The PDK used here is IHP SG13G2 with a modified .lib file: the timing, capacitance and power values were changed, while the .lef, .gds and wire RC files are unchanged. All results below are for the modified .lib, and differ from what the original PDK gives.

===== src/rtl/vga_timing_ctrl.sv =====
// ---------------------------------------------------------------------------
// vga_timing_ctrl
//   Generates the VGA scan raster: pixel-rate tick, column/row counters,
//   visible/hsync/vsync strobes and frame-level events. A start/stop handshake
//   stops the scan only at a frame boundary, so a stop never truncates a frame.
//
// Ports
//   clk          system clock
//   reset_n      asynchronous active-low reset
//   enable       run request (1 = scan, 0 = finish current frame then idle)
//   pix_tick     one-clk pulse per pixel period
//   colPos       horizontal count, 0..H_TOTAL-1 (never delayed)
//   rowPos       vertical count, 0..V_TOTAL-1 (never delayed)
//   visible      inside the active area while running (SYNC_DELAY-delayed)
//   hsync        horizontal sync, SYNC_POL level when active (SYNC_DELAY-delayed)
//   vsync        vertical sync, SYNC_POL level when active (SYNC_DELAY-delayed)
//   frame_start  one-clk pulse in the clk the counters read (0,0) of a new frame
//   frame_count  completed-frame counter, modulo 256
//   running      high while scanning or draining the last frame
// ---------------------------------------------------------------------------
module vga_timing_ctrl #(
    parameter int H_VISIBLE  = 640,
    parameter int H_FRONT    = 16,
    parameter int H_SYNC     = 96,
    parameter int H_BACK     = 48,
    parameter int V_VISIBLE  = 480,
    parameter int V_FRONT    = 10,
    parameter int V_SYNC     = 2,
    parameter int V_BACK     = 33,
    parameter int CLK_DIV    = 1,
    parameter int SYNC_DELAY = 0,
    parameter bit SYNC_POL   = 1'b0
) (
    input  logic       clk,
    input  logic       reset_n,
    input  logic       enable,
    output logic       pix_tick,
    output logic [9:0] colPos,
    output logic [9:0] rowPos,
    output logic       visible,
    output logic       hsync,
    output logic       vsync,
    output logic       frame_start,
    output logic [7:0] frame_count,
    output logic       running
);

    localparam int H_TOTAL = H_VISIBLE + H_FRONT + H_SYNC + H_BACK;
    localparam int V_TOTAL = V_VISIBLE + V_FRONT + V_SYNC + V_BACK;

    localparam logic [9:0] H_LAST   = 10'(H_TOTAL - 1);
    localparam logic [9:0] V_LAST   = 10'(V_TOTAL - 1);
    localparam logic [9:0] H_VIS    = 10'(H_VISIBLE);
    localparam logic [9:0] V_VIS    = 10'(V_VISIBLE);
    localparam logic [9:0] HS_FIRST = 10'(H_VISIBLE + H_FRONT);
    localparam logic [9:0] HS_LAST  = 10'(H_VISIBLE + H_FRONT + H_SYNC - 1);
    localparam logic [9:0] VS_FIRST = 10'(V_VISIBLE + V_FRONT);
    localparam logic [9:0] VS_LAST  = 10'(V_VISIBLE + V_FRONT + V_SYNC - 1);
    localparam logic [4:0] DIV_LAST = 5'(CLK_DIV - 1);

    // Elaboration-time parameter checks.
    if (H_TOTAL > 1024) begin : g_chk_h
        $error("vga_timing_ctrl: H_TOTAL exceeds 1024");
    end
    if (V_TOTAL > 1024) begin : g_chk_v
        $error("vga_timing_ctrl: V_TOTAL exceeds 1024");
    end
    if (CLK_DIV < 1 || CLK_DIV > 16) begin : g_chk_div
        $error("vga_timing_ctrl: CLK_DIV must be 1..16");
    end
    if (SYNC_DELAY < 0 || SYNC_DELAY > 4) begin : g_chk_dly
        $error("vga_timing_ctrl: SYNC_DELAY must be 0..4");
    end

    typedef enum logic [1:0] {
        IDLE,
        RUN,
        DRAIN
    } state_t;

    state_t     state_q, state_d;
    logic [4:0] div_q;
    logic       frame_wrap;
    logic       fs_d;

    assign running    = (state_q != IDLE);
    assign pix_tick   = running && (div_q == DIV_LAST);
    assign frame_wrap = pix_tick && (colPos == H_LAST) && (rowPos == V_LAST);

    // A wrap seen in RUN (or in DRAIN with enable back high) starts a new
    // frame and stays in RUN for at least that clk, so the last frame_start
    // is always followed by one complete frame.
    always_comb begin
        // NOTE: every always_comb output gets a default first, so no path
        // can leave it unassigned and infer a latch.
        state_d = state_q;
        fs_d    = 1'b0;
        unique case (state_q)
            IDLE: begin
                if (enable) begin
                    state_d = RUN;
                    fs_d    = 1'b1;
                end
            end
            RUN: begin
                if (frame_wrap) begin
                    fs_d = 1'b1;
                end else if (!enable) begin
                    state_d = DRAIN;
                end
            end
            DRAIN: begin
                if (enable) begin
                    state_d = RUN;
                    fs_d    = frame_wrap;
                end else if (frame_wrap) begin
                    state_d = IDLE;
                end
            end
            default: state_d = IDLE;
        endcase
    end

    always_ff @(posedge clk or negedge reset_n) begin
        // NOTE: state registers use non-blocking assignments so every
        // register samples pre-edge values, independent of statement order.
        if (!reset_n) begin
            state_q     <= IDLE;
            div_q       <= '0;
            colPos      <= '0;
            rowPos      <= '0;
            frame_start <= 1'b0;
            frame_count <= '0;
        end else begin
            state_q     <= state_d;
            frame_start <= fs_d;

            if (!running || pix_tick) begin
                div_q <= '0;
            end else begin
                div_q <= div_q + 5'd1;
            end

            // The last drained pixel wraps the counters to 0, which is
            // exactly the IDLE hold value.
            if (pix_tick) begin
                if (colPos == H_LAST) begin
                    colPos <= '0;
                    rowPos <= (rowPos == V_LAST) ? 10'd0 : rowPos + 10'd1;
                end else begin
                    colPos <= colPos + 10'd1;
                end
            end

            if (frame_wrap) begin
                frame_count <= frame_count + 8'd1;
            end
        end
    end

    // Active-high decodes straight from the registered counters:
    // {visible, hsync active, vsync active}.
    logic [2:0] act_now;
    logic [2:0] act_out;

    assign act_now = {
        running && (colPos < H_VIS) && (rowPos < V_VIS),
        running && (colPos >= HS_FIRST) && (colPos <= HS_LAST),
        running && (rowPos >= VS_FIRST) && (rowPos <= VS_LAST)
    };

    if (SYNC_DELAY == 0) begin : g_no_delay
        assign act_out = act_now;
    end else begin : g_delay
        logic [2:0] stage_q [SYNC_DELAY];

        always_ff @(posedge clk or negedge reset_n) begin
            // NOTE: the delay stages drive the sync pins, so every stage is
            // reset; otherwise stale levels would reach the monitor after reset.
            if (!reset_n) begin
                for (int i = 0; i < SYNC_DELAY; i++) begin
                    stage_q[i] <= '0;
                end
            end else begin
                stage_q[0] <= act_now;
                for (int i = 1; i < SYNC_DELAY; i++) begin
                    stage_q[i] <= stage_q[i-1];
                end
            end
        end

        assign act_out = stage_q[SYNC_DELAY-1];
    end

    // Inactive sync level is ~SYNC_POL.
    assign visible = act_out[2];
    assign hsync   = act_out[1] ~^ SYNC_POL;
    assign vsync   = act_out[0] ~^ SYNC_POL;

endmodule


===== config.mk =====
export PLATFORM = ihp-sg13g2
export DESIGN_NAME = vga_timing_ctrl
export DESIGN_NICKNAME = d
export VERILOG_FILES = /design/src/rtl/vga_timing_ctrl.sv
export SDC_FILE = /design/constraint.sdc
export NUM_CORES = 1
export LEC_CHECK = 0
export BUFFER_PORTS_ARGS = -buffer_cell sg13g2_buf_4
export CAP_MARGIN = 30
export CELL_PAD_IN_SITES_DETAIL_PLACEMENT = 0
export CELL_PAD_IN_SITES_GLOBAL_PLACEMENT = 2
export CORE_ASPECT_RATIO = 1.4
export CORE_UTILIZATION = 37
export DETAILED_ROUTE_END_ITERATION = 6
export LIB_FILES = /design/modified/sg13g2_stdcell_typ_1p20V_25C.lib
export PLACE_DENSITY = 0.9
export SYNTH_ARGS = -nofsm -noshare
export SYNTH_HDL_FRONTEND = slang
export SYNTH_SLANG_ARGS = --single-unit

===== constraint.sdc =====
create_clock -name clk -period 1.2 [get_ports clk]
set_input_delay 0.06 -clock clk [delete_from_list [all_inputs] [get_ports clk]]
set_output_delay 0.06 -clock clk [all_outputs]
set_load 0.005 [all_outputs]

===== ihp-sg13g2_excerpts/config.mk =====
# Some lines of ihp-sg13g2/config.mk
# A value set with ?= is a default, which the design's own settings replace.
export DONT_USE_CELLS += \
sg13g2_lgcp_1 \
sg13g2_sighold \
sg13g2_slgcp_1 \
sg13g2_dfrbp_2
export CORE_MARGIN ?= 17.5
export PLACE_DENSITY ?= 0.65
export MIN_ROUTING_LAYER    ?= Metal2
export MAX_ROUTING_LAYER    ?= Metal5

===== ihp-sg13g2_excerpts/tech.lef =====
# Some lines of ihp-sg13g2/lef/sg13g2_tech.lef
LAYER Metal1
  TYPE ROUTING ;
  DIRECTION HORIZONTAL ;
  PITCH 0.42 ;
  WIDTH 0.16 ;
END Metal1
LAYER Metal2
  TYPE ROUTING ;
  DIRECTION VERTICAL ;
  PITCH 0.48 ;
  WIDTH 0.20 ;
END Metal2
LAYER Metal3
  TYPE ROUTING ;
  DIRECTION HORIZONTAL ;
  PITCH 0.42 ;
  WIDTH 0.20 ;
END Metal3
LAYER Metal4
  TYPE ROUTING ;
  DIRECTION VERTICAL ;
  PITCH 0.48 ;
  WIDTH 0.20 ;
END Metal4
LAYER Metal5
  TYPE ROUTING ;
  DIRECTION HORIZONTAL ;
  PITCH 0.42 ;
  WIDTH 0.20 ;
END Metal5
# Some lines of ihp-sg13g2/lef/sg13g2_stdcell.lef
SITE CoreSite
  CLASS CORE ;
  SIZE 0.48 BY 3.78 ;
END CoreSite

===== ihp-sg13g2_excerpts/setRC.tcl =====
# Some lines of ihp-sg13g2/setRC.tcl
# Resistance in kohm and capacitance in pF, per um of wire. Final timing uses extracted values instead.
set_layer_rc -layer Metal2 -resistance 2.53519E-03 -capacitance 1.69121E-04
set_layer_rc -layer Metal3 -resistance 1.54329E-03 -capacitance 1.82832E-04
set_layer_rc -layer Metal4 -resistance 6.31424E-04 -capacitance 1.66454E-04
set_layer_rc -layer Metal5 -resistance 6.84051E-04 -capacitance 8.57431E-05
set_wire_rc -signal -resistance 2.07259E-03 -capacitance 1.73072E-04
set_wire_rc -clock -resistance 2.48603E-03 -capacitance 1.44812E-04

===== ihp-sg13g2_excerpts/modified/cells.lib =====
/* Modified .lib (not the original IHP SG13G2 values) */
/* An excerpt, not the whole library; the values are the modified ones that the flow read. It holds,
   for a selection of cell families, the type with the most total area after synthesis of the first
   run. It also covers part of the worst setup path after layout of the first run. Some of that
   path's arcs have their delay table, with only the index points near the path's slews and loads.
   Of an arc's conditions, only those that set its delay on the path are kept. The other tables are
   samples, cut to their first index points. Other cells, attributes and tables are omitted. */
/* /design/modified/sg13g2_stdcell_typ_1p20V_25C.lib (modified) */
library (sg13g2_stdcell_typ_1p20V_25C) {
  delay_model : table_lookup;
  capacitive_load_unit (1,pf);
  leakage_power_unit : "1pW";
  time_unit : "1ns";
  voltage_unit : "1V";
  input_threshold_pct_fall : 50;
  input_threshold_pct_rise : 50;
  nom_voltage : 1.2;
  output_threshold_pct_fall : 50;
  output_threshold_pct_rise : 50;
  slew_lower_threshold_pct_fall : 20;
  slew_lower_threshold_pct_rise : 20;
  slew_upper_threshold_pct_fall : 80;
  slew_upper_threshold_pct_rise : 80;
  power_lut_template (POWER_7x7ds1) {
    variable_1 : input_transition_time;
    variable_2 : total_output_net_capacitance;
  }
  lu_table_template (TIMING_DELAY_7x7ds1) {
    variable_1 : input_net_transition;
    variable_2 : total_output_net_capacitance;
  }
  power_lut_template (passive_POWER_7x1ds1) {
    variable_1 : input_transition_time;
  }
  cell (sg13g2_a21oi_1) {
    area : 9.072;
    cell_leakage_power : 120.201;
    pin (Y) {
      direction : "output";
      function : "!((A1*A2)+B1)";
      timing () {
        related_pin : "A1";
        timing_sense : negative_unate;
        timing_type : combinational;
        cell_rise (TIMING_DELAY_7x7ds1) {
          index_1 ("0.0186, 0.0966");
          index_2 ("0.001, 0.0234");
          values ( \
            "0.0253315, 0.0964996", \
            "0.0392298, 0.114027" \
          );
        }
      }
    }
    pin (A1) {
      direction : "input";
      capacitance : 0.00364684;
      rise_capacitance : 0.00361296;
      fall_capacitance : 0.00368072;
    }
    pin (A2) {
      direction : "input";
      capacitance : 0.00368988;
      rise_capacitance : 0.00374594;
      fall_capacitance : 0.00363382;
    }
    pin (B1) {
      direction : "input";
      capacitance : 0.00348273;
      rise_capacitance : 0.00356805;
      fall_capacitance : 0.00339743;
    }
  }
  cell (sg13g2_and4_1) {
    area : 14.5152;
    cell_leakage_power : 86.5881;
    pin (X) {
      direction : "output";
      function : "(A*B*C*D)";
      timing () {
        related_pin : "A";
        timing_sense : positive_unate;
        timing_type : combinational;
        cell_rise (TIMING_DELAY_7x7ds1) {
          index_1 ("0.0186, 0.0966, 0.174");
          index_2 ("0.001, 0.0234");
          values ( \
            "0.0682698, 0.11799", \
            "0.086316, 0.136448", \
            "0.101055, 0.151737" \
          );
        }
      }
    }
    pin (A) {
      direction : "input";
      capacitance : 0.0020854;
      rise_capacitance : 0.00207363;
      fall_capacitance : 0.00209716;
    }
    pin (B) {
      direction : "input";
      capacitance : 0.0021963;
      rise_capacitance : 0.00222663;
      fall_capacitance : 0.00216595;
    }
    pin (C) {
      direction : "input";
      capacitance : 0.00219225;
      rise_capacitance : 0.00223077;
      fall_capacitance : 0.00215372;
    }
    pin (D) {
      direction : "input";
      capacitance : 0.00219925;
      rise_capacitance : 0.00224609;
      fall_capacitance : 0.00215241;
    }
  }
  cell (sg13g2_buf_1) {
    area : 7.2576;
    cell_leakage_power : 89.3568;
    pin (X) {
      direction : "output";
      function : "A";
      timing () {
        related_pin : "A";
        timing_sense : positive_unate;
        timing_type : combinational;
        cell_rise (TIMING_DELAY_7x7ds1) {
          index_1 ("0.0186, 0.0966, 0.174");
          index_2 ("0.001, 0.0234, 0.039");
          values ( \
            "0.0263415, 0.061117, 0.0842122", \
            "0.0439764, 0.0790908, 0.102224", \
            "0.0550076, 0.0905129, 0.113602" \
          );
        }
      }
    }
    pin (A) {
      direction : "input";
      capacitance : 0.00203705;
      rise_capacitance : 0.00206346;
      fall_capacitance : 0.00201065;
    }
  }
  cell (sg13g2_dfrbpq_1) {
    area : 48.9888;
    cell_leakage_power : 316.52;
    pin (Q) {
      direction : "output";
      function : "IQ";
      timing () {
        related_pin : "CLK";
        timing_sense : non_unate;
        timing_type : rising_edge;
        cell_fall (TIMING_DELAY_7x7ds1) {
          index_1 ("0.0186, 0.0966");
          index_2 ("0.001, 0.0234");
          values ( \
            "0.100285, 0.135927", \
            "0.124731, 0.160454" \
          );
        }
      }
    }
    pin (CLK) {
      direction : "input";
      capacitance : 0.00360058;
      rise_capacitance : 0.00386016;
      fall_capacitance : 0.00329775;
      internal_power () {
        rise_power (passive_POWER_7x1ds1) {
          index_1 ("0.0186, 0.0966, 0.174");
          values ( \
            "0.00938978, 0.00906142, 0.00908386" \
          );
        }
      }
    }
    pin (D) {
      direction : "input";
      capacitance : 0.00184551;
      rise_capacitance : 0.00183239;
      fall_capacitance : 0.00185864;
    }
    pin (RESET_B) {
      direction : "input";
      capacitance : 0.00661266;
      rise_capacitance : 0.00662557;
      fall_capacitance : 0.00660189;
    }
    ff (IQ,IQN) {
      clear : "RESET_B'";
      clocked_on : "CLK";
      next_state : "D";
    }
  }
  cell (sg13g2_inv_1) {
    area : 5.4432;
    cell_leakage_power : 39.062;
    pin (Y) {
      direction : "output";
      function : "!(A)";
      timing () {
        related_pin : "A";
        timing_sense : negative_unate;
        timing_type : combinational;
        cell_rise (TIMING_DELAY_7x7ds1) {
          index_1 ("0.0186, 0.0966");
          index_2 ("0.001, 0.0234");
          values ( \
            "0.0133671, 0.055183", \
            "0.0258917, 0.0827964" \
          );
        }
      }
    }
    pin (A) {
      direction : "input";
      capacitance : 0.00352696;
      rise_capacitance : 0.00359062;
      fall_capacitance : 0.00346332;
    }
  }
  cell (sg13g2_mux2_1) {
    area : 18.144;
    cell_leakage_power : 169.974;
    pin (X) {
      direction : "output";
      function : "(!S*A0)+(S*A1)";
      timing () {
        related_pin : "A0";
        timing_sense : positive_unate;
        timing_type : combinational;
        cell_rise (TIMING_DELAY_7x7ds1) {
          index_1 ("0.0186, 0.0966, 0.174");
          index_2 ("0.001, 0.0234");
          values ( \
            "0.068431, 0.1296", \
            "0.0991918, 0.160649", \
            "0.120124, 0.182355" \
          );
        }
      }
    }
    pin (A0) {
      direction : "input";
      capacitance : 0.00258591;
      rise_capacitance : 0.0026254;
      fall_capacitance : 0.00254641;
    }
    pin (A1) {
      direction : "input";
      capacitance : 0.00268269;
      rise_capacitance : 0.00272202;
      fall_capacitance : 0.00264336;
    }
    pin (S) {
      direction : "input";
      capacitance : 0.00469679;
      rise_capacitance : 0.00473983;
      fall_capacitance : 0.00465375;
    }
  }
  cell (sg13g2_nand4_1) {
    area : 10.8864;
    cell_leakage_power : 59.5217;
    pin (Y) {
      direction : "output";
      function : "!(A*B*C*D)";
      timing () {
        related_pin : "C";
        timing_sense : negative_unate;
        timing_type : combinational;
        cell_fall (TIMING_DELAY_7x7ds1) {
          index_1 ("0.174, 0.3294, 0.6408");
          index_2 ("0.001, 0.0234");
          values ( \
            "0.122763, 0.31317", \
            "0.149237, 0.359991", \
            "0.184844, 0.43981" \
          );
        }
      }
      internal_power () {
        related_pin : "D";
        rise_power (POWER_7x7ds1) {
          index_1 ("0.0186, 0.0966, 0.174");
          index_2 ("0.001, 0.0234, 0.039");
          values ( \
            "0.00216245, 0.00212771, 0.00212523", \
            "0.00197511, 0.00205063, 0.00200338", \
            "0.00199608, 0.00199906, 0.00202251" \
          );
        }
      }
    }
    pin (A) {
      direction : "input";
      capacitance : 0.00272748;
      rise_capacitance : 0.00275735;
      fall_capacitance : 0.0026976;
    }
    pin (B) {
      direction : "input";
      capacitance : 0.00285982;
      rise_capacitance : 0.00295163;
      fall_capacitance : 0.00276801;
    }
    pin (C) {
      direction : "input";
      capacitance : 0.00287762;
      rise_capacitance : 0.0029815;
      fall_capacitance : 0.00277373;
    }
    pin (D) {
      direction : "input";
      capacitance : 0.00284937;
      rise_capacitance : 0.00296521;
      fall_capacitance : 0.00273355;
    }
  }
  cell (sg13g2_nor2_1) {
    area : 7.2576;
    cell_leakage_power : 103.654;
    pin (Y) {
      direction : "output";
      function : "!(A+B)";
      timing () {
        related_pin : "B";
        timing_sense : negative_unate;
        timing_type : combinational;
        cell_rise (TIMING_DELAY_7x7ds1) {
          index_1 ("0.0186, 0.0966, 0.174");
          index_2 ("0.001, 0.0234");
          values ( \
            "0.0301271, 0.142701", \
            "0.0495706, 0.17271", \
            "0.0600731, 0.200982" \
          );
        }
      }
    }
    pin (A) {
      direction : "input";
      capacitance : 0.00316231;
      rise_capacitance : 0.00313267;
      fall_capacitance : 0.00319195;
    }
    pin (B) {
      direction : "input";
      capacitance : 0.00303582;
      rise_capacitance : 0.00311248;
      fall_capacitance : 0.00295915;
    }
  }
  cell (sg13g2_nor4_2) {
    area : 21.7728;
    pin (Y) {
      direction : "output";
      function : "!(A+B+C+D)";
      timing () {
        related_pin : "C";
        timing_sense : negative_unate;
        timing_type : combinational;
        cell_rise (TIMING_DELAY_7x7ds1) {
          index_1 ("0.0186, 0.0966");
          index_2 ("0.001, 0.0468");
          values ( \
            "0.0777662, 0.31153", \
            "0.0978902, 0.333735" \
          );
        }
      }
    }
    pin (A) {
      direction : "input";
      capacitance : 0.00598924;
      rise_capacitance : 0.00592004;
      fall_capacitance : 0.00605842;
    }
    pin (B) {
      direction : "input";
      capacitance : 0.00594585;
      rise_capacitance : 0.0059278;
      fall_capacitance : 0.00596388;
    }
    pin (C) {
      direction : "input";
      capacitance : 0.00589894;
      rise_capacitance : 0.00592816;
      fall_capacitance : 0.00586973;
    }
    pin (D) {
      direction : "input";
      capacitance : 0.00575533;
      rise_capacitance : 0.00594743;
      fall_capacitance : 0.00556323;
    }
  }
  cell (sg13g2_o21ai_1) {
    area : 9.072;
    cell_leakage_power : 155.767;
    pin (Y) {
      direction : "output";
      function : "!((A1+A2)*B1)";
      timing () {
        related_pin : "A1";
        timing_sense : negative_unate;
        timing_type : combinational;
        cell_rise (TIMING_DELAY_7x7ds1) {
          index_1 ("0.0186, 0.0966");
          index_2 ("0.001, 0.0234");
          values ( \
            "0.0380997, 0.127467", \
            "0.0543485, 0.145938" \
          );
        }
      }
    }
    pin (A1) {
      direction : "input";
      capacitance : 0.00431558;
      rise_capacitance : 0.00443415;
      fall_capacitance : 0.00419702;
    }
    pin (A2) {
      direction : "input";
      capacitance : 0.00427597;
      rise_capacitance : 0.00451525;
      fall_capacitance : 0.00403668;
    }
    pin (B1) {
      direction : "input";
      capacitance : 0.00410833;
      rise_capacitance : 0.00422351;
      fall_capacitance : 0.00399314;
    }
  }
  cell (sg13g2_or4_1) {
    area : 14.5152;
    cell_leakage_power : 95.5639;
    pin (X) {
      direction : "output";
      function : "(A+B+C+D)";
      timing () {
        related_pin : "A";
        timing_sense : positive_unate;
        timing_type : combinational;
        cell_fall (TIMING_DELAY_7x7ds1) {
          index_1 ("0.0186, 0.0966");
          index_2 ("0.001, 0.0234");
          values ( \
            "0.188188, 0.276025", \
            "0.214635, 0.302451" \
          );
        }
      }
    }
    pin (A) {
      direction : "input";
      capacitance : 0.00245846;
      rise_capacitance : 0.00247097;
      fall_capacitance : 0.00244595;
    }
    pin (B) {
      direction : "input";
      capacitance : 0.00237229;
      rise_capacitance : 0.00240564;
      fall_capacitance : 0.00233896;
    }
    pin (C) {
      direction : "input";
      capacitance : 0.00234117;
      rise_capacitance : 0.0023896;
      fall_capacitance : 0.00229275;
    }
    pin (D) {
      direction : "input";
      capacitance : 0.00226318;
      rise_capacitance : 0.00236224;
      fall_capacitance : 0.00216411;
    }
  }
  cell (sg13g2_xnor2_1) {
    area : 14.5152;
    cell_leakage_power : 142.18;
    pin (Y) {
      direction : "output";
      function : "!(A^B)";
      internal_power () {
        related_pin : "B";
        rise_power (POWER_7x7ds1) {
          index_1 ("0.0186, 0.0966");
          index_2 ("0.001, 0.0234, 0.039");
          values ( \
            "0.00692055, 0.00689179, 0.00673478", \
            "0.0066272, 0.00676435, 0.00673102" \
          );
        }
      }
    }
    pin (A) {
      direction : "input";
      capacitance : 0.0059591;
      rise_capacitance : 0.00599428;
      fall_capacitance : 0.00592392;
    }
    pin (B) {
      direction : "input";
      capacitance : 0.00539361;
      rise_capacitance : 0.00541619;
      fall_capacitance : 0.00537103;
    }
  }
  cell (sg13g2_xor2_1) {
    area : 14.5152;
    pin (X) {
      direction : "output";
      function : "(A^B)";
      timing () {
        related_pin : "B";
        timing_sense : positive_unate;
        timing_type : combinational;
        when : "!A";
        cell_rise (TIMING_DELAY_7x7ds1) {
          index_1 ("0.0186, 0.0966");
          index_2 ("0.001, 0.0234");
          values ( \
            "0.0479096, 0.130142", \
            "0.0679526, 0.151575" \
          );
        }
      }
    }
    pin (A) {
      direction : "input";
      capacitance : 0.00608999;
      rise_capacitance : 0.00616247;
      fall_capacitance : 0.00601749;
    }
    pin (B) {
      direction : "input";
      capacitance : 0.00544375;
      rise_capacitance : 0.00552978;
      fall_capacitance : 0.00535772;
    }
  }
}

# results with the modified .lib
The excerpt's cells in the synthesized netlist of the first run
Cells by type: dfrbpq_1 (count 36, area 1763.6 µm²); xnor2_1 (count 16, area 232.2 µm²); xor2_1 (count 11, area 159.7 µm²); nand4_1 (count 11, area 119.8 µm²); nor2_1 (count 15, area 108.9 µm²); and4_1 (count 6, area 87.1 µm²); a21oi_1 (count 9, area 81.6 µm²); buf_1 (count 7, area 50.8 µm²); inv_1 (count 8, area 43.5 µm²); mux2_1 (count 2, area 36.3 µm²); or4_1 (count 2, area 29.0 µm²); o21ai_1 (count 3, area 27.2 µm²); nor4_2 (count 1, area 21.8 µm²); other types (13) (count 46, area 450.0 µm²); total (count 173, area 3211.5 µm²).

Slew, load and delay along the final worst setup path of the first run
Loads are pin plus wire capacitance. Wire resistance can move a delay away from a plain table lookup.

Path kind: register to register. Clock arrival at the launching flip-flop: 0.1105 ns.

Arcs: dfrbpq_1 (arc CLK -> Q, transitions rise -> fall, input wire delay 0.0000 ns, input transition 0.0241 ns, load 0.0123 pF, cell delay 0.1199 ns, output arrival 0.2304 ns); or4_1 (arc A -> X, transitions fall -> fall, input wire delay 0.0001 ns, input transition 0.0300 ns, load 0.0171 pF, cell delay 0.2551 ns, output arrival 0.4857 ns); nor4_2 (arc C -> Y, transitions fall -> rise, input wire delay 0.0001 ns, input transition 0.0898 ns, load 0.0264 pF, cell delay 0.2266 ns, output arrival 0.7123 ns); nand4_1 (arc C -> Y, transitions rise -> fall, input wire delay 0.0004 ns, input transition 0.2316 ns, load 0.0117 pF, cell delay 0.2273 ns, output arrival 0.9400 ns); nor2_1 (arc B -> Y, transitions fall -> rise, input wire delay 0.0001 ns, input transition 0.1722 ns, load 0.0077 pF, cell delay 0.1020 ns, output arrival 1.0420 ns); xor2_1 (arc B -> X, transitions rise -> rise, input wire delay 0.0001 ns, input transition 0.0867 ns, load 0.0024 pF, cell delay 0.0704 ns, output arrival 1.1126 ns).

Arrival: 1.1126 ns. Required time: 1.2335 ns. Slack: 0.1209 ns.

# results with the modified .lib
==> flow_metrics.tcl, run 1 <==
set metrics [dict create \
    diodes 0 \
    crit_type "flop to flop" \
    drtAntennaViolNets 0 \
    fp.dieArea_sq_um 16500 \
    endpoint_kind "flop" \
    clock_path_buffers 2 \
    ys_seq_elements 36 \
    final_util 0.480 \
    period_needed_ns 1.08 \
    cts-hold-fix-buffers 0 \
    io_pins 37 \
    port_buffers 36 \
    drc 0 \
    critPathRequiredTime_ns 1.23 \
    p_comb_frac 0.166 \
    powerDensity_nw_per_um2 678 \
    post-cts-setup-buffers 0 \
    crit_path_cell_trace "or4_1, nor4_2, nand4_1, nor2_1, xor2_1" \
    finalMaxSlewViolations 0 \
    ir_drop_mv 3.20 \
    multi_input_area_sq_um 1350 \
    antenna_found_initial 0 \
    nNetsFinal 235 \
    dp.cells 221 \
    die_y_um 145 \
    cts-htree-levels 3 \
    cts.clk_slew.worst_paths_ns 0.02 \
    pwr-share-clk 0.234 \
    p_switching_w 0.000591 \
    hp-class "primary input to flop" \
    cp_max_fo 6 \
    power_frac_seq 0.600 \
    cts_buffers 9 \
    area_growth_pct 23.7 \
    rsz0062_at_grt "false" \
    grt_pass1_vias 1479 \
    final.setup.tns_ns 0 \
    placed_cell_area_sq_um 3820 \
    hpwlAfterDp_um 4420 \
    grt_start_max_net_pins 9 \
    synth_ff_type "dfrbpq_1" \
    status "finished, final reports clean" \
    cts-root-buf "buf_4" \
    seq_area_frac_synth 0.549 \
    fin_skew_ns 0.00249 \
    synth_cell_types 26 \
    crit_family "simple AND/OR/NAND/NOR gates" \
    final_cell_mix "buf_4 (45), dfrbpq_1 (36), buf_1 (19)" \
    grt_pass1_wl_um 9290 \
    switching_share 0.219 \
    drtIter0Drc 70 \
    holdWs_ns 0.0350 \
    grt.overflow.total 0 \
    drive_above_1_share 0.205 \
    layout_commonest_cell "buf_4" \
    coreArea_sq_um 8280 \
    ys_warn_count 1 \
    routabilityCongestion 0.470 \
    vias_per_cell 5.94 \
    num_tap_cells 0 \
    rows 28 \
    clk_latency_ns 0.11 \
    design_area_sq_um 3970 \
    crit_arrival_ns 1.11 \
    register_area_sq_um 1760 \
    dr.pass1.iters 4 \
    fmax_mhz 927 \
    dr_wl_metal4_um 107 \
    hold_viol 0 \
    cp_slowest_cell "or4_1" \
    min_period_over_period 0.899 \
    synth.net_count 176 \
    leakage_nw 260 \
    slew_headroom 0.908 \
    die_w_um 114 \
    wl_metal2_um 3320 \
    wl_um 5760 \
    detail_route.wl_per_cell_um 24.6 \
    synthCells 173 \
    ctsResizeCount 0 \
    wl_metal3_um 2330 \
    grt_usage 0.0524 \
    netlist_area_sq_um 3210 \
    drv_cap 0 \
    synth_area_per_cell_sq_um 18.6 \
    final-setup-viol-count 0 \
    timing_worst_slew_pin_value_ns 0.232 \
    vias 1391 \
    cts_tree "built" \
    power.internal_w 0.00210 \
    path_buf_inv 0 \
    cpPeakStageDelay_ns 0.26 \
    fill_cells 511 \
    start_util 0.388 \
    worstSetupStartpointType "flop" \
    layoutNonFillerInstCount 234 \
    drv_fanout 0 \
    cts.sinks 36 \
]
power by group through the flow:
stage	clock, W	combinational [W]	sequential [W]
after floorplan	0	0.000210	0.00161
after global placement	0	0.000449	0.00163
after detailed placement	0	0.000457	0.00163
after CTS	0.000644	0.000458	0.00162
after global routing	0.000702	0.000493	0.00163
final	0.000630	0.000446	0.00162
worst reg2reg max path, stage delays in order, from the launching register on:
cell,delay [ns]
dfrbpq_1,0.12
or4_1,0.26
nor4_2,0.23
nand4_1,0.23
nor2_1,0.10
xor2_1,0.07
state kept, by name (all words and copies together), names as in the netlist:
name and cells:
frame_start 1, rowPos 10, div_q 5, colPos 10
state_q 2, frame_count 8
final cells by class:
type,count,share of cell area
clock buffer,9,0.0329
clock inverter,4,0.00548
inverter,8,0.0110
multi-input combinational,122,0.341
sequential,36,0.444
timing repair buffer,55,0.166
per-layer routing:
layer	vias up	track usage	share of wire
Metal1	752	-	-
Metal2	626	0.145	0.58
Metal3	13	0.0719	0.41
Metal4	0	0	0.019
Metal5	-	0	0
cells by family after synthesis:
kind of cell | Yosys count | synth area share
AOI/OAI and AO/OA | 14 | 0.0424
muxes | 2 | 0.0113
buffers and inverters | 15 | 0.0294
xor gates and xnor gates | 27 | 0.122
DFF | 36 | 0.549
and+or+nand+nor | 79 | 0.246
cells in the mapped netlist, types with 3 or more instances:
cell type | instances | share of area
and4_1 | 6 | 0.027
nand4_1 | 11 | 0.037
and3_1 | 4 | 0.016
dfrbpq_1 | 36 | 0.55
nor2_1 | 15 | 0.034
nand3_1 | 8 | 0.023
o21ai_1 | 3 | 0.0085
xnor2_1 | 16 | 0.072
inv_1 | 8 | 0.014
nor4_1 | 4 | 0.014
a21oi_1 | 9 | 0.025
xor2_1 | 11 | 0.050
nor3_1 | 4 | 0.011
buf_1 | 7 | 0.016
and2_1 | 7 | 0.020
nand2_1 | 9 | 0.020
per-stage QoR:
step | power [W] | worst slack [ns]
6_report | 0.00269 | 0.121
3_5_place_dp | 0.00209 | 0.130
5_1_grt | 0.00283 | 0.0252
4_1_cts | 0.00272 | 0.124
3_3_place_gp | 0.00208 | 0.167
2_1_floorplan | 0.00182 | 0.0879
path summary, 6_finish.rpt:
| path | depth (start not counted) | start | to | slack [ns] |
|---|---|---|---|---|
| worst min-delay path | 2 | enable | state_q[1]$_DFFE_PN0P_ | 0.03 |
| worst max register to register | 5 | div_q[4]$_DFF_PN0_ | rowPos[4]$_DFFE_PN0P_ | 0.12 |
| min in group asynchronous | 1 | reset_n | colPos[7]$_DFFE_PN0P_ | 0.08 |
| worst min register to register | 1 | frame_count[7]$_DFFE_PN0P_ | frame_count[7]$_DFFE_PN0P_ | 0.18 |
| worst max-delay path | 5 | div_q[4]$_DFF_PN0_ | rowPos[4]$_DFFE_PN0P_ | 0.12 |
| max in group asynchronous | 3 | reset_n | frame_count[5]$_DFFE_PN0P_ | 0.87 |
Note: power is estimated with default switching activity, not from simulation.
==> inputs of run 2 (changes only) <==
- BUFFER_PORTS_ARGS: -buffer_cell sg13g2_buf_4 -> -buffer_cell sg13g2_buf_2
# results with the modified .lib
==> run 2 against run 1 <==
Net effect:
- worst setup slack better by 0.023 ns
- die area unchanged
- highest routed layer unchanged
- power down 2.7%
- register-to-register slack better by 0.02 ns
- hold slack worse by 0.0018 ns
- critical path depth unchanged
- global-route usage down 0.16 points
- count of clock-buffer cells in the layout unchanged
- non-clock buffer count down 2
==> flow_metrics.tcl, run 2 (synthesized netlist as in run 1, its figures left out) <==
set metrics [dict create \
    rr_startpoint "div_q[3]$_DFF_PN0_" \
    fp.dieArea_sq_um 16500 \
    grt.overflow.total 0 \
    clk_latency_ns 0.11 \
    fill_cells 517 \
    die_y_um 145 \
    cts_tree "built" \
    use_metal4 0 \
    crit_start "div_q[3]$_DFF_PN0_" \
    cts-hold-fix-buffers 0 \
    crit_type "flop to flop" \
    drv_cap 0 \
    grt_use_metal3 0.0759 \
    hp-class "primary input to flop" \
    cp_max_fo 5 \
    die_w_um 114 \
    multi_input_area_sq_um 1350 \
    ctsResizeCount 0 \
    drc 0 \
    endpoint_kind "flop" \
    status "finished, final reports clean" \
    powerDensity_nw_per_um2 696 \
    grt_start_max_net_pins 9 \
    timing_worst_slew_pin_value_ns 0.231 \
    period_needed_ns 1.06 \
    slew_headroom 0.908 \
    drv_fanout 0 \
    post-cts-setup-buffers 0 \
    crit_arrival_ns 1.09 \
    finalMaxSlewViolations 0 \
    antenna_found_initial 0 \
    final.setup.tns_ns 0 \
    final_cell_mix "dfrbpq_1 (36), buf_2 (36), buf_1 (17)" \
    area_growth_pct 17.2 \
    hp-start "enable" \
    reg_top3 "colPos x10, rowPos x10, frame_count x8" \
    coreArea_sq_um 8280 \
    hpwlAfterDp_um 4340 \
    drtIter0Drc 86 \
    rows 28 \
    drtAntennaViolNets 0 \
    cts-htree-levels 3 \
    routabilityCongestion 0.470 \
    vias 1381 \
    start_util 0.388 \
    hold_viol 0 \
    rsz0062_at_grt "false" \
    io_pins 37 \
    fin_skew_ns 0.00192 \
    cts.sinks 36 \
    num_tap_cells 0 \
    total_power_w 0.00262 \
    wl_um 5670 \
    clock_path_buffers 2 \
    leakage_nw 271 \
    detail_route.wl_per_cell_um 24.4 \
    use_metal2 0.133 \
    cts_buffers 9 \
    wl_metal2_um 3240 \
    wl_metal3_um 2360 \
    ir_drop_mv 4.13 \
    cts-root-buf "buf_4" \
    dr.pass1.iters 4 \
    busiest_layer "Metal2" \
    port_buffers 36 \
    nNetsFinal 233 \
    diodes 0 \
    grt_usage 0.0509 \
    worstSetupStartpointType "flop" \
    cts.clk_slew.worst_paths_ns 0.02 \
    dr_wl_metal4_um 66 \
    vias_per_cell 5.95 \
    grt_pass1_wl_um 8990 \
    min_period_over_period 0.880 \
    grt_pass1_vias 1417 \
    drive_above_1_share 0.207 \
    register_area_sq_um 1760 \
    fmax_mhz 947 \
    critPathRequiredTime_ns 1.23 \
    final-setup-viol-count 0 \
]
## run 2: cell count changes in the layout (fill, tap and decap cells not counted)
cell	change
buf_1	-2
buf_2	+36
buf_4	-36
## run 2: path summary, 6_finish.rpt
path,end,slack (ns),cells after the start
min,state_q[1]$_DFFE_PN0P_,0.03,2
max reg2reg,rowPos[4]$_DFFE_PN0P_,0.14,5
max,rowPos[4]$_DFFE_PN0P_,0.14,5
min in group asynchronous,colPos[7]$_DFFE_PN0P_,0.09,1
max in group asynchronous,div_q[4]$_DFF_PN0_,0.83,3
min reg2reg,frame_count[7]$_DFFE_PN0P_,0.17,1
## run 2: layout make-up
type                            count  share of cell area
Clock buffer                        9              0.0347
Clock inverter                      4             0.00579
Inverter                            8              0.0116
Multi-Input combinational cell    122               0.360
Sequential cell                    36               0.469
Timing Repair Buffer               53               0.120
## run 2: critical path, stage by stage (launching register included)
cell and delay (ns):
dfrbpq_1 0.12, or4_1 0.25, nor4_2 0.21, nand4_1 0.23
nor2_1 0.09, xor2_1 0.07
## run 2: routing by layer
metal | part of all wire | vias up
Metal5 | 0 | -
Metal4 | 0.012 | 0
Metal3 | 0.42 | 6
Metal2 | 0.57 | 627
Metal1 | - | 748
## run 2: metrics by stage
stage | setup WS [ns] | hold slack (ns) | util | cell area, sq um | std cells
CTS | 0.149 | 0.0255 | 0.454 | 3760 | 232
finish | 0.144 | 0.0332 | 0.454 | 3760 | 232
global placement | 0.187 | 0.146 | 0.436 | 3610 | 219
global route | 0.0609 | 0.0252 | 0.454 | 3760 | 232
floorplan | 0.0879 | 0.103 | - | 3210 | 173
detailed placement | 0.145 | 0.144 | 0.436 | 3610 | 219
## run 2: where the power goes
part	internal (W)	switching (W)
clock network	0.000312	0.000308
logic	0.000196	0.000189
registers	0.00153	0.0000826
==> inputs of run 3 (changes only) <==
- MAX_ROUTING_LAYER: unset -> Metal4
# results with the modified .lib
==> run 3 against run 2 <==
Net effect:
- final cell count is the same
- critical path depth is the same
- largest cell class unchanged
- clock skew hardly changed
- count of clock-buffer cells in the layout unchanged
- first-iteration DRC count is 3.5% lower
- via count barely moved
==> flow_metrics.tcl, run 3 (synthesized netlist as in run 1, its figures left out) <==
set metrics [dict create \
    clock_path_buffers 2 \
    endpoint_kind "flop" \
    crit_arrival_ns 1.09 \
    leakage_nw 271 \
    drtIter0Drc 83 \
    io_pins 37 \
    area_growth_pct 17.2 \
    dr.pass1.iters 4 \
    status "finished, final reports clean" \
    nNetsFinal 233 \
    drc 0 \
    routabilityCongestion 0.579 \
    cts-htree-levels 3 \
    finalMaxSlewViolations 0 \
    cp_slowest_cell "or4_1" \
    slew_headroom 0.908 \
    start_util 0.388 \
    diodes 0 \
    cts_buffers 9 \
    hp-class "primary input to flop" \
    crit_family "simple AND/OR/NAND/NOR gates" \
    critPathRequiredTime_ns 1.23 \
    grt_usage 0.0700 \
    path_buf_inv 0 \
    clk_latency_ns 0.11 \
    final_cell_mix "dfrbpq_1 (36), buf_2 (36), buf_1 (17)" \
    rsz0062_at_grt "false" \
    cts-root-buf "buf_4" \
    hpwlAfterDp_um 4340 \
    grt_pass1_vias 1426 \
    ctsResizeCount 0 \
    coreArea_sq_um 8280 \
    final_util 0.454 \
    total_power_w 0.00262 \
    cpPeakStageDelay_ns 0.25 \
    vias_per_cell 5.96 \
    fin_skew_ns 0.00208 \
    crit_type "flop to flop" \
    grt_start_max_net_pins 9 \
    powerDensity_nw_per_um2 697 \
    drv_fanout 0 \
    worstSetupStartpointType "flop" \
    grt_pass1_wl_um 8990 \
    die_w_um 114 \
    die_y_um 145 \
    rows 28 \
    drive_above_1_share 0.207 \
    drv_cap 0 \
    drtAntennaViolNets 0 \
    min_period_over_period 0.880 \
    fp.dieArea_sq_um 16500 \
    detail_route.wl_per_cell_um 24.4 \
    port_buffers 36 \
    final.setup.tns_ns 0 \
    vias 1382 \
    cts-hold-fix-buffers 0 \
    final-setup-viol-count 0 \
    cp_max_fo 5 \
    num_tap_cells 0 \
    grt.overflow.total 0 \
    crit_path_cell_trace "or4_1, nor4_2, nand4_1, nor2_1, xor2_1" \
    post-cts-setup-buffers 0 \
    cts.sinks 36 \
    fmax_mhz 947 \
    ir_drop_mv 4.14 \
    cts.clk_slew.worst_paths_ns 0.02 \
    reg_top3 "colPos x10, rowPos x10, frame_count x8" \
    wl_um 5660 \
    period_needed_ns 1.06 \
    timing_worst_slew_pin_value_ns 0.231 \
    hold_viol 0 \
    antenna_found_initial 0 \
    cts_tree "built" \
]
run 3: worst paths after layout:
| kind | startpoint | cells after the start | slack, ns | end |
|---|---|---|---|---|
| worst min-delay path | enable | 2 | 0.03 | state_q[1]$_DFFE_PN0P_ |
| max in group asynchronous | reset_n | 3 | 0.83 | div_q[4]$_DFF_PN0_ |
| worst max-delay path | div_q[3]$_DFF_PN0_ | 5 | 0.14 | rowPos[4]$_DFFE_PN0P_ |
| worst max register to register | div_q[3]$_DFF_PN0_ | 5 | 0.14 | rowPos[4]$_DFFE_PN0P_ |
| worst min register to register | frame_count[7]$_DFFE_PN0P_ | 1 | 0.17 | frame_count[7]$_DFFE_PN0P_ |
| min in group asynchronous | reset_n | 1 | 0.09 | colPos[7]$_DFFE_PN0P_ |
run 3: cell type report:
class	count	area, sq um
Fill cell	517	4520
Sequential cell	36	1760
Multi-Input combinational cell	122	1350
Timing Repair Buffer	53	450
Clock buffer	9	131
Inverter	8	43.5
Clock inverter	4	21.8
run 3: power breakdown:
part	switching [W]	internal, W
Clock	0.000310	0.000312
Combinational	0.000189	0.000196
Sequential	0.0000826	0.00153
Total	0.000582	0.00204
run 3: metal layers:
layer | GRT usage | wire, um | vias to the layer above
Metal1 | - | - | 751
Metal2 | 0.132 | 3270 | 623
Metal3 | 0.0762 | 2330 | 8
Metal4 | 0 | 50 | 0
Metal5 | - | 0 | -
run 3: per-stage QoR:
step                instance area [sq um]  hold slack (ns)  setup slack, ns  cells
global placement                     3610            0.146            0.187    219
finish                               3760           0.0332            0.144    232
floorplan                            3210            0.103           0.0879    173
detailed placement                   3610            0.144            0.145    219
CTS                                  3760           0.0255            0.149    232
global route                         3760           0.0257           0.0609    232
